[config.mk]
export PLATFORM = ihp-sg13g2
export DESIGN_NAME = axi_lite_cmd_arbiter
export DESIGN_NICKNAME = d
export VERILOG_FILES = /design/src/rtl/axi_lite_cmd_arbiter.sv
export SDC_FILE = /design/constraint.sdc
export NUM_CORES = 1
export LEC_CHECK = 0
export ABC_AREA = 1
export BUFFER_PORTS_ARGS = -buffer_cell sg13g2_buf_2
export CAP_MARGIN = 40
export CORE_AREA = 30 30 215 218
export CTS_BUF_LIST = sg13g2_buf_4
export CTS_CLUSTER_DIAMETER = 80
export DETAILED_ROUTE_END_ITERATION = 10
export DIE_AREA = 0 0 245 248
export GPL_TIMING_DRIVEN = 0
export PLACE_DENSITY = 0.74
export SYNTH_ARGS = -nofsm -noshare
export SYNTH_HDL_FRONTEND = slang
export SYNTH_SLANG_ARGS = --single-unit
[constraint.sdc]
create_clock -name clk -period 1.7 [get_ports clk]
set_input_delay 0.425 -clock clk [delete_from_list [all_inputs] [get_ports clk]]
set_output_delay 0.425 -clock clk [all_outputs]
set_load 0.005 [all_outputs]
[src/rtl/axi_lite_cmd_arbiter.sv]
`default_nettype none
// ============================================================================
// Module : axi_lite_cmd_arbiter
// Brief  : Round-robin arbiter sharing one axi_lite_master command port among
//          NREQ requesters, with a per-transaction timeout guard.
// Rev    : 1.0  initial release
// ============================================================================
module axi_lite_cmd_arbiter #(
   parameter int NREQ    = 4,
   parameter int AW      = 32,
   parameter int DW      = 32,
   parameter int TIMEOUT = 256
) (
   input  logic                    clk,
   input  logic                    rstn,
   input  logic [NREQ-1:0]         req_valid,
   input  logic [NREQ-1:0]         req_mode,
   input  logic [NREQ*AW-1:0]      req_addr,
   input  logic [NREQ*DW-1:0]      req_wdata,
   output logic [NREQ-1:0]         req_ready,
   output logic [NREQ-1:0]         rsp_valid,
   output logic [DW-1:0]           rsp_rdata,
   output logic                    rsp_err,
   output logic                    m_start,
   output logic                    m_mode,
   output logic [AW-1:0]           m_addr,
   output logic [DW-1:0]           m_wdata,
   input  logic [DW-1:0]           m_rdata,
   input  logic                    m_done,
   output logic                    busy,
   output logic [$clog2(NREQ)-1:0] grant_id
);

   localparam int IW = $clog2(NREQ);
   localparam int CW = $clog2(TIMEOUT);

   localparam logic [1:0] IDLE      = 2'd0;
   localparam logic [1:0] WAIT_DONE = 2'd1;
   localparam logic [1:0] WAIT_LOW  = 2'd2;
   localparam logic [1:0] DRAIN     = 2'd3;

   localparam logic [CW-1:0]   c_cnt_last = CW'(TIMEOUT - 1);
   localparam logic [CW-1:0]   c_cnt_one  = CW'(1);
   localparam logic [NREQ-1:0] c_one      = NREQ'(1);
   localparam logic [IW:0]     c_nreq     = (IW+1)'(NREQ);

   logic [1:0]      r_state;
   logic [1:0]      w_state_nxt;
   logic [IW-1:0]   r_last_grant;
   logic [CW-1:0]   r_cnt;

   logic            w_found;
   logic [IW-1:0]   w_winner;
   logic [IW:0]     w_idx;

   logic [NREQ-1:0] w_req_ready_nxt;
   logic [NREQ-1:0] w_rsp_valid_nxt;
   logic [DW-1:0]   w_rsp_rdata_nxt;
   logic            w_rsp_err_nxt;
   logic            w_m_start_nxt;
   logic            w_m_mode_nxt;
   logic [AW-1:0]   w_m_addr_nxt;
   logic [DW-1:0]   w_m_wdata_nxt;
   logic [IW-1:0]   w_grant_id_nxt;
   logic [IW-1:0]   w_last_grant_nxt;
   logic [CW-1:0]   w_cnt_nxt;

   // Search upward from the slot after the previous winner, wrapping at NREQ.
   always_comb begin
      w_found  = 1'b0;
      w_winner = '0;
      w_idx    = '0;
      for (int k = 1; k <= NREQ; k++) begin
         w_idx = {1'b0, r_last_grant} + (IW+1)'(k);
         if (w_idx >= c_nreq) begin
            w_idx = w_idx - c_nreq;
         end
         if (!w_found && req_valid[w_idx[IW-1:0]]) begin
            w_found  = 1'b1;
            w_winner = w_idx[IW-1:0];
         end
      end
   end

   always_ff @(posedge clk or negedge rstn) begin
      if (!rstn) begin
         r_state <= IDLE;
      end else begin
         r_state <= w_state_nxt;
      end
   end

   always_comb begin
      w_state_nxt = r_state;
      case (r_state)
         IDLE: begin
            if (w_found) begin
               w_state_nxt = WAIT_DONE;
            end
         end
         WAIT_DONE: begin
            if (m_done) begin
               w_state_nxt = WAIT_LOW;
            end else if (r_cnt == c_cnt_last) begin
               w_state_nxt = DRAIN;
            end
         end
         WAIT_LOW: begin
            if (!m_done) begin
               w_state_nxt = IDLE;
            end
         end
         DRAIN: begin
            if (m_done) begin
               w_state_nxt = WAIT_LOW;
            end
         end
         default: w_state_nxt = IDLE;
      endcase
   end

   always_comb begin
      w_req_ready_nxt  = '0;
      w_rsp_valid_nxt  = '0;
      w_rsp_rdata_nxt  = '0;
      w_rsp_err_nxt    = 1'b0;
      w_m_start_nxt    = 1'b0;
      w_m_mode_nxt     = m_mode;
      w_m_addr_nxt     = m_addr;
      w_m_wdata_nxt    = m_wdata;
      w_grant_id_nxt   = grant_id;
      w_last_grant_nxt = r_last_grant;
      w_cnt_nxt        = r_cnt;
      case (r_state)
         IDLE: begin
            if (w_found) begin
               w_req_ready_nxt  = c_one << w_winner;
               w_m_start_nxt    = 1'b1;
               w_m_mode_nxt     = req_mode[w_winner];
               w_m_addr_nxt     = req_addr[int'(w_winner)*AW +: AW];
               w_m_wdata_nxt    = req_wdata[int'(w_winner)*DW +: DW];
               w_grant_id_nxt   = w_winner;
               w_last_grant_nxt = w_winner;
               w_cnt_nxt        = '0;
            end
         end
         WAIT_DONE: begin
            // A done on the final count still wins over the timeout.
            if (m_done) begin
               w_rsp_valid_nxt = c_one << grant_id;
               w_rsp_rdata_nxt = m_mode ? '0 : m_rdata;
            end else if (r_cnt == c_cnt_last) begin
               w_rsp_valid_nxt = c_one << grant_id;
               w_rsp_err_nxt   = 1'b1;
            end else begin
               w_cnt_nxt = r_cnt + c_cnt_one;
            end
         end
         default: ;
      endcase
   end

   always_ff @(posedge clk or negedge rstn) begin
      if (!rstn) begin
         req_ready    <= '0;
         rsp_valid    <= '0;
         rsp_rdata    <= '0;
         rsp_err      <= 1'b0;
         m_start      <= 1'b0;
         m_mode       <= 1'b0;
         m_addr       <= '0;
         m_wdata      <= '0;
         busy         <= 1'b0;
         grant_id     <= '0;
         r_last_grant <= IW'(NREQ - 1);
         r_cnt        <= '0;
      end else begin
         req_ready    <= w_req_ready_nxt;
         rsp_valid    <= w_rsp_valid_nxt;
         rsp_rdata    <= w_rsp_rdata_nxt;
         rsp_err      <= w_rsp_err_nxt;
         m_start      <= w_m_start_nxt;
         m_mode       <= w_m_mode_nxt;
         m_addr       <= w_m_addr_nxt;
         m_wdata      <= w_m_wdata_nxt;
         busy         <= (w_state_nxt != IDLE);
         grant_id     <= w_grant_id_nxt;
         r_last_grant <= w_last_grant_nxt;
         r_cnt        <= w_cnt_nxt;
      end
   end

endmodule
`default_nettype wire

Word-level counts from Yosys, hierarchy flattened
Cells that the tools add are included.
{ "word_totals": {"reg_bits": 122, "in_bits": 299, "out_inout_bits": 110, "elab_cells": 98} }
{ "classes": {"add_sub_neg": 9, "n_lt_le_gt_ge": 9, "n_eq_ne": 7, "shift": 4, "n_mux": 45, "reduce_logical": 11} }
{ "ops": {"columns": ["op", "n"], "rows": [
  ["128-bit by 8-bit variable part select with 32-bit output", 2],
  ["32-bit two-way mux", 3],
  ["2-bit two-way mux", 13],
  ["8-bit two-way mux", 3],
  ["4-bit two-way mux", 5],
  ["8-bit case mux with 2 select lines", 1],
  ["2-bit by 3-bit less-than comparator with 1-bit output, second input constant", 5],
  ["1-bit two-way mux", 14],
  ["3-bit >= comparator, second input constant", 4],
  ["1-bit binary-select mux with 2-bit select", 5],
  ["8-bit by 1-bit adder with 8-bit output, second input constant", 1],
  ["8-bit equality test, second input constant", 1],
  ["2-bit case mux with 4 select lines", 1],
  ["1-bit by 2-bit left shift with 4-bit output, first input constant", 2],
  ["2-bit by 1-bit subtractor with 2-bit output, second input constant", 4],
  ["2-bit by 2-bit adder with 3-bit output, second input constant", 2],
  ["2-bit != test, second input constant", 3],
  ["2-bit equality test, second input constant", 2],
  ["4-bit AND reduction", 1],
  ["2-bit nonzero test", 2],
  ["2-bit by 1-bit adder with 3-bit output, second input constant", 1],
  ["2-bit by 3-bit adder with 3-bit output, second input constant", 1],
  ["1-bit logical AND", 3],
  ["1-bit logical NOT", 3],
  ["other kinds (3)", 3]
]} }

Depth between registers and ports, before layout
Gate-level depths: netlist of the first run.
{ "logic_depth": {"ltp_word": 18, "mapped_depth": 18, "mapped_depth_nobuf": 14} }

Least setup slack after synthesis of the first run
Ideal clock, no wire load.
{ "synth_timing": {"path_kind": "input to register", "from": "input req_valid[2]", "to": "register m_addr[21]", "setup_time_ns": 0.118, "t_arrival_ns": 1.333, "required_time_ns": 1.582, "setup_slack_ns": 0.249, "path_stages": 15, "n_path_buf": 3, "path_cell_list": "nand2_1 -> nand2_2 -> nand2_1 -> nand2_2 -> nor2_2 -> nand2_1 -> nand3_1 -> buf_8 -> nor2_2 -> buf_8 -> inv_4 -> buf_8 -> nor2b_2 -> nor3_2 -> nor2b_2"} }
{ "synth_between": {"elab_chain_len": 13, "elab_cells_between_ends": 24, "cone_classes": "shift (1); mux (16); reduce/logical (7)"} }
{ "synth_rtl": {"columns": ["item", "line_no", "source"], "rows": [
  ["start, declared", "16", "input logic [NREQ-1:0] req_valid,"],
  ["1-bit binary-select mux with 2-bit select", "78", "if (!w_found && req_valid[w_idx[IW-1:0]]) begin"],
  ["1-bit two-way mux (not written as such)", "78", null],
  ["1-bit two-way mux", "78", null],
  ["1-bit logical NOT", "78", null],
  ["1-bit logical AND", "78", null],
  ["1-bit two-way mux", "78", null],
  ["1-bit logical NOT", "78", null],
  ["1-bit logical AND", "78", null],
  ["1-bit two-way mux", "78", null],
  ["1-bit logical NOT", "78", null],
  ["1-bit logical AND", "78", null],
  ["2-bit two-way mux or 1-bit two-way mux (tied branches)", "78", null],
  ["128-bit by 8-bit variable part select with 32-bit output or 2-bit AND reduction (tied branches)", null, null],
  ["end signal, assigned", "184", "m_addr <= w_m_addr_nxt;"],
  ["end, declared", "26", "output logic [AW-1:0] m_addr,"]
]} }
Parallel ways exist; a longest one is shown, timed or not. The select of a mux whose other input is x is not followed.
A chain may end at the register's enable or synchronous reset.

Final worst setup path of the first run
{ "layout_timing": {"from": "register r_last_grant[0]", "to": "register m_addr[1]"} }
{ "layout_between": {"elab_chain_len": 16, "elab_cells_between_ends": 40, "cone_classes": "add/sub (8); order compare (4); shift (1); mux (20); reduce/logical (7)"} }
{ "layout_rtl": {"columns": ["item", "line_no", "source"], "rows": [
  ["start, declared", "49", "logic [IW-1:0] r_last_grant;"],
  ["start signal, assigned", "175", "r_last_grant <= IW'(NREQ - 1);"],
  ["start signal, assigned", "188", "r_last_grant <= w_last_grant_nxt;"],
  ["2-bit by 1-bit adder with 3-bit output", "74", "w_idx = {1'b0, r_last_grant} + (IW+1)'(k);"],
  ["3-bit >= comparator or 2-bit by 1-bit subtractor with 2-bit output (tied branches)", "75, 76", null],
  ["2-bit two-way mux", "75", "if (w_idx >= c_nreq) begin"],
  ["1-bit binary-select mux with 2-bit select", "78", null],
  ["1-bit two-way mux (not written as such)", "78", null],
  ["1-bit two-way mux", "78", null],
  ["1-bit logical NOT", "78", null],
  ["1-bit logical AND", "78", null],
  ["1-bit two-way mux", "78", null],
  ["1-bit logical NOT", "78", null],
  ["1-bit logical AND", "78", null],
  ["1-bit two-way mux", "78", null],
  ["1-bit logical NOT", "78", null],
  ["1-bit logical AND", "78", null],
  ["2-bit two-way mux or 1-bit two-way mux (tied branches)", "78", null],
  ["128-bit by 8-bit variable part select with 32-bit output or 2-bit AND reduction (tied branches)", null, null]
]} }
Parallel ways exist; a longest one is shown, timed or not. The select of a mux whose other input is x is not followed.

==> results of run 1 <==
[cell families after synthesis]
logic type	count (synthesis)	synth area share [%]
buf+inv	116	9.32
xor+xnor	2	0.215
compound gates	61	4.15
simple gates	625	42.1
flops	122	44.2
[sequential cells by signal, indices dropped and copies added, names as in the netlist, 4 cells and up]
signal and flops:
m_wdata 32, m_addr 32, rsp_valid 4, req_ready 4
rsp_rdata 32, r_cnt 8
[worst paths after layout]
| path | from | endpoint | slack [ps] | cells after the start |
|---|---|---|---|---|
| min | m_done | rsp_err | 190 | 2 |
| max in group asynchronous | rstn | m_wdata[28] | 550 | 5 |
| min in group asynchronous | rstn | m_addr[30] | 470 | 2 |
| max reg2reg | r_last_grant[0] | m_addr[1] | -50 | 17 |
| min reg2reg | r_cnt[5] | r_cnt[5] | 300 | 2 |
| max | r_last_grant[0] | m_addr[1] | -50 | 17 |
[Yosys cell counts, types with 2 or more instances]
master,count
inv_8,2
nand3_1,200
inv_4,2
buf_4,14
nor2_1,71
nor3_2,20
buf_8,18
nand2_1,115
nand4_1,2
buf_1,17
nor2b_1,82
nor2_2,24
a21o_1,2
buf_2,18
dfrbpq_1,122
o21ai_1,27
nand2b_1,46
nand2_2,13
nor2b_2,39
a21oi_1,32
nor3_1,13
inv_1,43
[through the flow]
stage / setup TNS (ps) / std cells / area [µm²] / utilization, % / hold WS [ps]
2_1_floorplan: 0 / 926 / 13500 / - / 266
3_3_place_gp: -60410 / 1334 / 17200 / 50.4 / 270
3_5_place_dp: -59140 / 1418 / 17800 / 52.2 / 279
4_1_cts: -22.1 / 1487 / 19400 / 56.8 / 163
5_1_grt: -5050 / 1493 / 20200 / 59.1 / 130
6_report: -282 / 1493 / 20200 / 59.1 / 186
[layer usage]
layer,share of wire [%],track usage (%),vias up
Metal1,-,-,4242
Metal2,53,28.2,4102
Metal3,42,16.8,339
Metal4,4.7,0.285,2
Metal5,0.028,0,-
[timing repair]
action,4_1_cts,5_1_grt
setup buffers,15,6
gates resized for setup,110,97
hold buffers,0,0
pin swaps,31,95
endpoints found under the setup margin,78,73
[final cells by class]
cell class	instances	share of cell area [%]
sequential	122	29.6
clock inverter	6	0.162
buffer	67	6.20
multi-input combinational	688	31.9
timing repair buffer	513	27.1
inverter	48	1.52
clock buffer	49	3.53
==> results_dict.tcl, run 1 <==
set metrics [dict create \
    status "complete, but fails checks" \
    violations "max-fanout violations, negative setup slack" \
    crit_buf_inv 7 \
    routedWlPerCell_um 35.7 \
    drc 0 \
    crit_chain "buf_16, inv_8, buf_16, nand2_2, nand2_2, nor2_2, nand4_1, nand3_1, buf_8, nor2_2, buf_8, buf_16, buf_16, nand2_1, nand3_1, nor2_1, nor2_1" \
    cts_tree "done" \
    yosysWarningCount 1 \
    setup_viol 17 \
    yosysTopAreaCell "dfrbpq_1" \
    cp_max_fo 8 \
    rsz0062_at_grt "yes" \
    nWellTaps 0 \
    seqCellArea_um2 5980 \
    min_period_over_period_pct 103 \
    fmax_mhz 572 \
    netlist_top_cells_area "dfrbpq_1, nand3_1, nand2_1" \
    antenna_found_initial 0 \
    grt_pass1_wl_um 72800 \
    cts_buffers 49 \
    cts.clk_slew.worst_paths_ps 40 \
    mostFrequentLayoutCells "buf_2, nand3_1, dfrbpq_1, nand2_1, nor2b_1" \
    critPathTopFamily "simple AND/OR/NAND/NOR gates" \
    synth_area_um2 13500 \
    grt-ovfl-total 0 \
    grt_max_degree 17 \
    rows 49 \
    arrival_ps 2010 \
    critical_path_class "flop to flop" \
    worst_pin_slew_ps 296 \
    dr.pass1.iters 5 \
    clk_latency_ps 390 \
    pin_count 409 \
    hold_viol_final 0 \
    clock_skew_ps 10.5 \
    cts_max_level 5 \
    grt_pass1_vias 8672 \
    root_buffer "buf_4" \
    drv_fanout 1 \
    cp.required_ps 1960 \
    syn_nets 1225 \
    worstSetupEndpointType "flop" \
    ys_seq_elements 122 \
    hold_class "input pin to flop" \
    diodes 0 \
    wl_metal3_um 22400 \
    setup_ws_ps -46.8 \
    critPathLaunchType "flop" \
    port_buffers 408 \
    routed_wl_um 53300 \
    ys_seq_area_share_pct 44.2 \
    n_fill_cell 1902 \
    metal2Wirelength_um 28300 \
    synth_ff_type "dfrbpq_1" \
    grtUsageTotal_pct 11.0 \
    syn2layout_area_growth_pct 49.3 \
    cp_slowest_cell "dfrbpq_2" \
    drt-initial-drc-count 560 \
    yosys.cell_types.count 26 \
    layout.nets 1788 \
    cpPeakStageDelay_ps 210 \
    route.metal4.wl_um 2480 \
    via_per_inst 5.82 \
    dieHeight_um 248 \
    core_um2 34100 \
    post-route-min-period_ps 1750 \
    layout_commonest_cell "buf_2" \
    drv_cap 0 \
    die_w_um 245 \
    dp_slack_ps -945 \
    final_antenna_net_count 0 \
    relSlewSlack_pct 88.2 \
    path_common_cell "buf_16" \
    clock_sinks 122 \
    synth.avg_cell_area_um2 14.6 \
    syn_inst 926 \
    multi_input_area_um2 6430 \
    post_route_cells_drive_above_1_share_pct 47.9 \
    final-max-slew-violation-count 0 \
    dp_hpwl_um 44500 \
    vias 8685 \
    dieArea_um2 60800 \
    start_util_pct 39.6 \
    place_congestion 0.611 \
    synth_top_area_share_pct 44.2 \
    clockBufferDepth 3 \
]
Power of run 1 is not shown: default switching activity piles up to over one toggle a cycle in this logic, so the estimate is an artifact.
==> run 2: changes to the inputs <==
--- a/config.mk
+++ b/config.mk
@@ -18,3 +18,4 @@
 export SYNTH_ARGS = -nofsm -noshare
 export SYNTH_HDL_FRONTEND = slang
 export SYNTH_SLANG_ARGS = --single-unit
+export TNS_END_PERCENT = 1
==> results_dict.tcl, run 2 (same netlist as run 1, synthesis figures left out) <==
set metrics [dict create \
    drc 0 \
    hold_class "input pin to flop" \
    relSlewSlack_pct 88.2 \
    drt-initial-drc-count 572 \
    mostFrequentLayoutCells "buf_2, nand3_1, dfrbpq_1, nand2_1, nor2b_1" \
    cts_hold_buf 0 \
    critical_path_class "flop to flop" \
    cp.required_ps 1960 \
    hold_viol_final 0 \
    design_area_um2 19900 \
    root_buffer "buf_4" \
    clock_skew_ps 10.5 \
    grt_pass1_vias 8667 \
    drv_fanout 1 \
    crit_start "r_last_grant[0]" \
    grtUsageTotal_pct 11.0 \
    layout.nets 1785 \
    timing.rr.start "r_last_grant[0]" \
    place_area_um2 17800 \
    rsz0062_at_grt "yes" \
    min_period_over_period_pct 103 \
    setup_viol 5 \
    cts_max_level 5 \
    routedWlPerCell_um 35.6 \
    dp.cells 1418 \
    critPathTopFamily "simple AND/OR/NAND/NOR gates" \
    cp_slowest_cell "dfrbpq_2" \
    min-delay-start "m_rdata[5]" \
    final_antenna_net_count 0 \
    grt-ovfl-total 0 \
    grt_max_degree 17 \
    drv_cap 0 \
    status "complete, but fails checks" \
    clock_sinks 122 \
    place_congestion 0.611 \
    via_per_inst 5.77 \
    fmax_mhz 573 \
    antenna_found_initial 0 \
    cpPeakStageDelay_ps 210 \
    cts.clk_slew.worst_paths_ps 40 \
    setup_tns_ps -95.5 \
    dieHeight_um 248 \
    routed_wl_um 53000 \
    dp_slack_ps -945 \
    rows 49 \
    crit_buf_inv 8 \
    post-route-min-period_ps 1750 \
    fin_cells 1490 \
    pin_count 409 \
    die_w_um 245 \
    dieArea_um2 60800 \
    start_util_pct 39.6 \
    path_common_cell "buf_16" \
    worstSetupEndpointType "flop" \
    largest_registers "m_addr x32, m_wdata x32, rsp_rdata x32" \
    syn2layout_area_growth_pct 47.3 \
    cp_max_fo 8 \
    layout_commonest_cell "buf_2" \
    diodes 0 \
    vias 8600 \
    setup_ws_ps -45.4 \
    worst_pin_slew_ps 296 \
    core_um2 34100 \
    final-max-slew-violation-count 0 \
    arrival_ps 2010 \
    clk_latency_ps 390 \
    port_buffers 408 \
    clockBufferDepth 3 \
    dr.pass1.iters 5 \
    violations "max-fanout violations, negative setup slack" \
    cts_tree "done" \
    post_route_cells_drive_above_1_share_pct 46.4 \
    dp_hpwl_um 44500 \
    crit_chain "buf_16, inv_8, buf_16, nand2_2, nand2_2, nor2_2, nor3_2, nand2_1, nand3_1, buf_8, buf_16, buf_16, buf_8, buf_8, nand3_1, nand3_1, nor2_1, nor2_1" \
    critPathLaunchType "flop" \
    nWellTaps 0 \
    cts_buffers 49 \
    n_fill_cell 1928 \
    grt_pass1_wl_um 72800 \
]
## run 2: cell types whose count changed in the layout (fill, tap and decap cells not counted), sizes merged
cell	delta
buf	-3
## run 2: path summary, 6_finish.rpt
path / endpoint / slack (ps) / cells past startpoint
hold reg to reg: r_cnt[5] / 300 / 2
max in group asynchronous: m_wdata[28] / 540 / 5
setup reg to reg: m_addr[1] / -50 / 18
hold / removal: rsp_rdata[5] / 190 / 2
min in group asynchronous: m_addr[30] / 470 / 2
setup / recovery: m_addr[1] / -50 / 18
## run 2: metal layers
| layer | part of all wire [%] | track usage [%] | wire length [µm] |
|---|---|---|---|
| Metal3 | 42 | 16.8 | 22300 |
| Metal5 | 0 | 0 | 0 |
| Metal2 | 54 | 28.2 | 28400 |
| Metal4 | 4.3 | 0.277 | 2290 |
## run 2: through the flow
stage	utilization, %	hold WS, ps
3_5_place_dp	52.2	279
2_1_floorplan	-	266
3_3_place_gp	50.4	270
6_report	58.3	186
4_1_cts	56.8	163
5_1_grt	58.3	131
## run 2: area by class of cell
cell class	instances	area (µm²)	area share [%]
Clock buffer	49	711	3.57
Clock inverter	6	32.7	0.164
Sequential cell	122	5980	30.0
Buffer	67	1200	6.01
Inverter	48	307	1.54
Timing Repair Buffer	510	5320	26.7
Multi-Input combinational cell	688	6370	32.0
## run 2: what timing repair did
action | 4_1_cts | 5_1_grt
endpoints found under the setup margin | 78 | 73
resized for setup | 110 | 63
setup buffers | 15 | 3
endpoints found under the hold margin | 0 | 0
gates cloned | 0 | 0
pin swaps | 31 | 73
Power of run 2 is left out for the same reason.
==> run 3: changes to the inputs <==
--- a/config.mk
+++ b/config.mk
@@ -8,11 +8,11 @@
 export ABC_AREA = 1
 export BUFFER_PORTS_ARGS = -buffer_cell sg13g2_buf_2
 export CAP_MARGIN = 40
-export CORE_AREA = 30 30 215 218
+export CORE_AREA = 30 30 207 227
 export CTS_BUF_LIST = sg13g2_buf_4
 export CTS_CLUSTER_DIAMETER = 80
 export DETAILED_ROUTE_END_ITERATION = 10
-export DIE_AREA = 0 0 245 248
+export DIE_AREA = 0 0 237 257
 export GPL_TIMING_DRIVEN = 0
 export PLACE_DENSITY = 0.74
 export SYNTH_ARGS = -nofsm -noshare
==> results_dict.tcl, run 3 (same netlist as run 1, synthesis figures left out) <==
set metrics [dict create \
    min-delay-start "m_done" \
    clockBufferDepth 3 \
    clock_sinks 122 \
    relSlewSlack_pct 87.5 \
    crit_start "r_last_grant[0]" \
    pin_count 409 \
    worstSetupEndpointType "flop" \
    fmax_mhz 577 \
    post-route-min-period_ps 1730 \
    die_w_um 237 \
    final_antenna_net_count 0 \
    cts.clk_slew.worst_paths_ps 40 \
    clock_skew_ps 10.4 \
    wl_metal3_um 22600 \
    core_um2 34700 \
    multi_input_area_um2 6400 \
    start_util_pct 38.9 \
    hold_class "input pin to flop" \
    grt-ovfl-total 0 \
    route.metal4.wl_um 2310 \
    cts_max_level 5 \
    place_congestion 0.607 \
    fin_cells 1497 \
    drv_fanout 1 \
    cts_buffers 49 \
    worst_pin_slew_ps 314 \
    rows 52 \
    rsz0062_at_grt "yes" \
    cts_tree "done" \
    layout.nets 1792 \
    layout_commonest_cell "buf_2" \
    routedWlPerCell_um 35.3 \
    dieHeight_um 257 \
    hold_viol_final 0 \
    timing.rr.start "r_last_grant[0]" \
    grt_pass1_wl_um 71700 \
    routed_wl_um 52900 \
    final-max-slew-violation-count 0 \
    setup_ws_ps -31.9 \
    arrival_ps 2010 \
    cp_max_fo 8 \
    critPathLaunchType "flop" \
    violations "max-fanout violations, negative setup slack" \
    dp_hpwl_um 44600 \
    timing.hold.ws_ps 181 \
    dr.pass1.iters 4 \
    seqCellArea_um2 5980 \
    min_period_over_period_pct 102 \
    largest_registers "m_addr x32, m_wdata x32, rsp_rdata x32" \
    antenna_found_initial 0 \
    dieArea_um2 60900 \
    n_fill_cell 1943 \
    drc 0 \
    vias 8492 \
    critical_path_class "flop to flop" \
    grt_pass1_vias 8614 \
    mostFrequentLayoutCells "buf_2, nand3_1, dfrbpq_1, nand2_1, nor2b_1" \
    setup_viol 10 \
    syn2layout_area_growth_pct 48.1 \
    drt-initial-drc-count 527 \
    status "complete, but fails checks" \
    root_buffer "buf_4" \
    post_route_cells_drive_above_1_share_pct 47.2 \
    cp.required_ps 1970 \
    clk_latency_ps 390 \
    port_buffers 408 \
    drv_cap 0 \
    grt_max_degree 17 \
    diodes 0 \
    via_per_inst 5.67 \
    metal2Wirelength_um 27900 \
    nWellTaps 0 \
    grtUsageTotal_pct 11.1 \
    dp.cells 1418 \
]
## run 3: cell count changes in the layout (fill, tap and decap cells not counted), moves of 2 or more
cell    previous run  this run
buf_4             63        66
nor2_1            65        59
buf_16            23        19
nor2_2            30        36
nor3_2            21        23
nor3_1            12        10
buf_8             33        42
## run 3: path summary, 6_finish.rpt
kind | end | slack [ps] | cells after the start
max in group asynchronous | rsp_rdata[15] | 520 | 5
min in group asynchronous | rsp_rdata[19] | 550 | 3
worst min-delay path | rsp_err | 180 | 2
worst max-delay path | m_addr[19] | -30 | 19
worst min register to register | rsp_valid[0] | 290 | 1
worst max register to register | m_addr[19] | -30 | 19
## run 3: area by class of cell
cell class | count | share of cell area [%]
clock inverter | 6 | 0.163
clock buffer | 49 | 3.55
timing repair buffer | 519 | 27.4
multi-input combinational | 688 | 32.0
sequential | 122 | 29.9
inverter | 48 | 1.54
buffer | 65 | 5.48
## run 3: what timing repair did
item / 4_1_cts / 5_1_grt
pin swaps: 20 / 47
resized for setup: 113 / 86
setup buffers: 16 / 11
endpoints found under the setup margin: 78 / 69
hold buffers: 0 / 0
## run 3: metal layers
layer / share of wire (%) / global-route usage [%] / vias up
Metal1: - / - / 4258
Metal4: 4.4 / 0.475 / 2
Metal5: 0.034 / 0 / -
Metal3: 43 / 17.2 / 280
Metal2: 53 / 27.8 / 3952
## run 3: through the flow
stage | setup TNS [ps] | worst slack (ps) | utilization, % | instance area [µm²]
floorplan | 0 | 249 | - | 13500
global placement | -55510 | -498 | 49.6 | 17200
detailed placement | -56010 | -927 | 51.3 | 17800
CTS | -2.02 | -2.02 | 55.7 | 19400
global route | -5150 | -154 | 57.7 | 20000
finish | -128 | -31.9 | 57.7 | 20000
## run 3: critical path, cell delays in order (launching register included)
cell and delay, ps:
dfrbpq_2 210, buf_16 80, inv_8 30, buf_16 70, nand2_1 50, nand2_2 70, nor2_2 100, nor2_2 70
nand2_2 50, nand3_1 110, buf_8 120, buf_16 80, buf_16 80, buf_16 70, buf_16 70, buf_1 70
nand3_1 50, nand3_1 110, nor2_1 90, nor2_2 40
Power of run 3 is left out for the same reason.
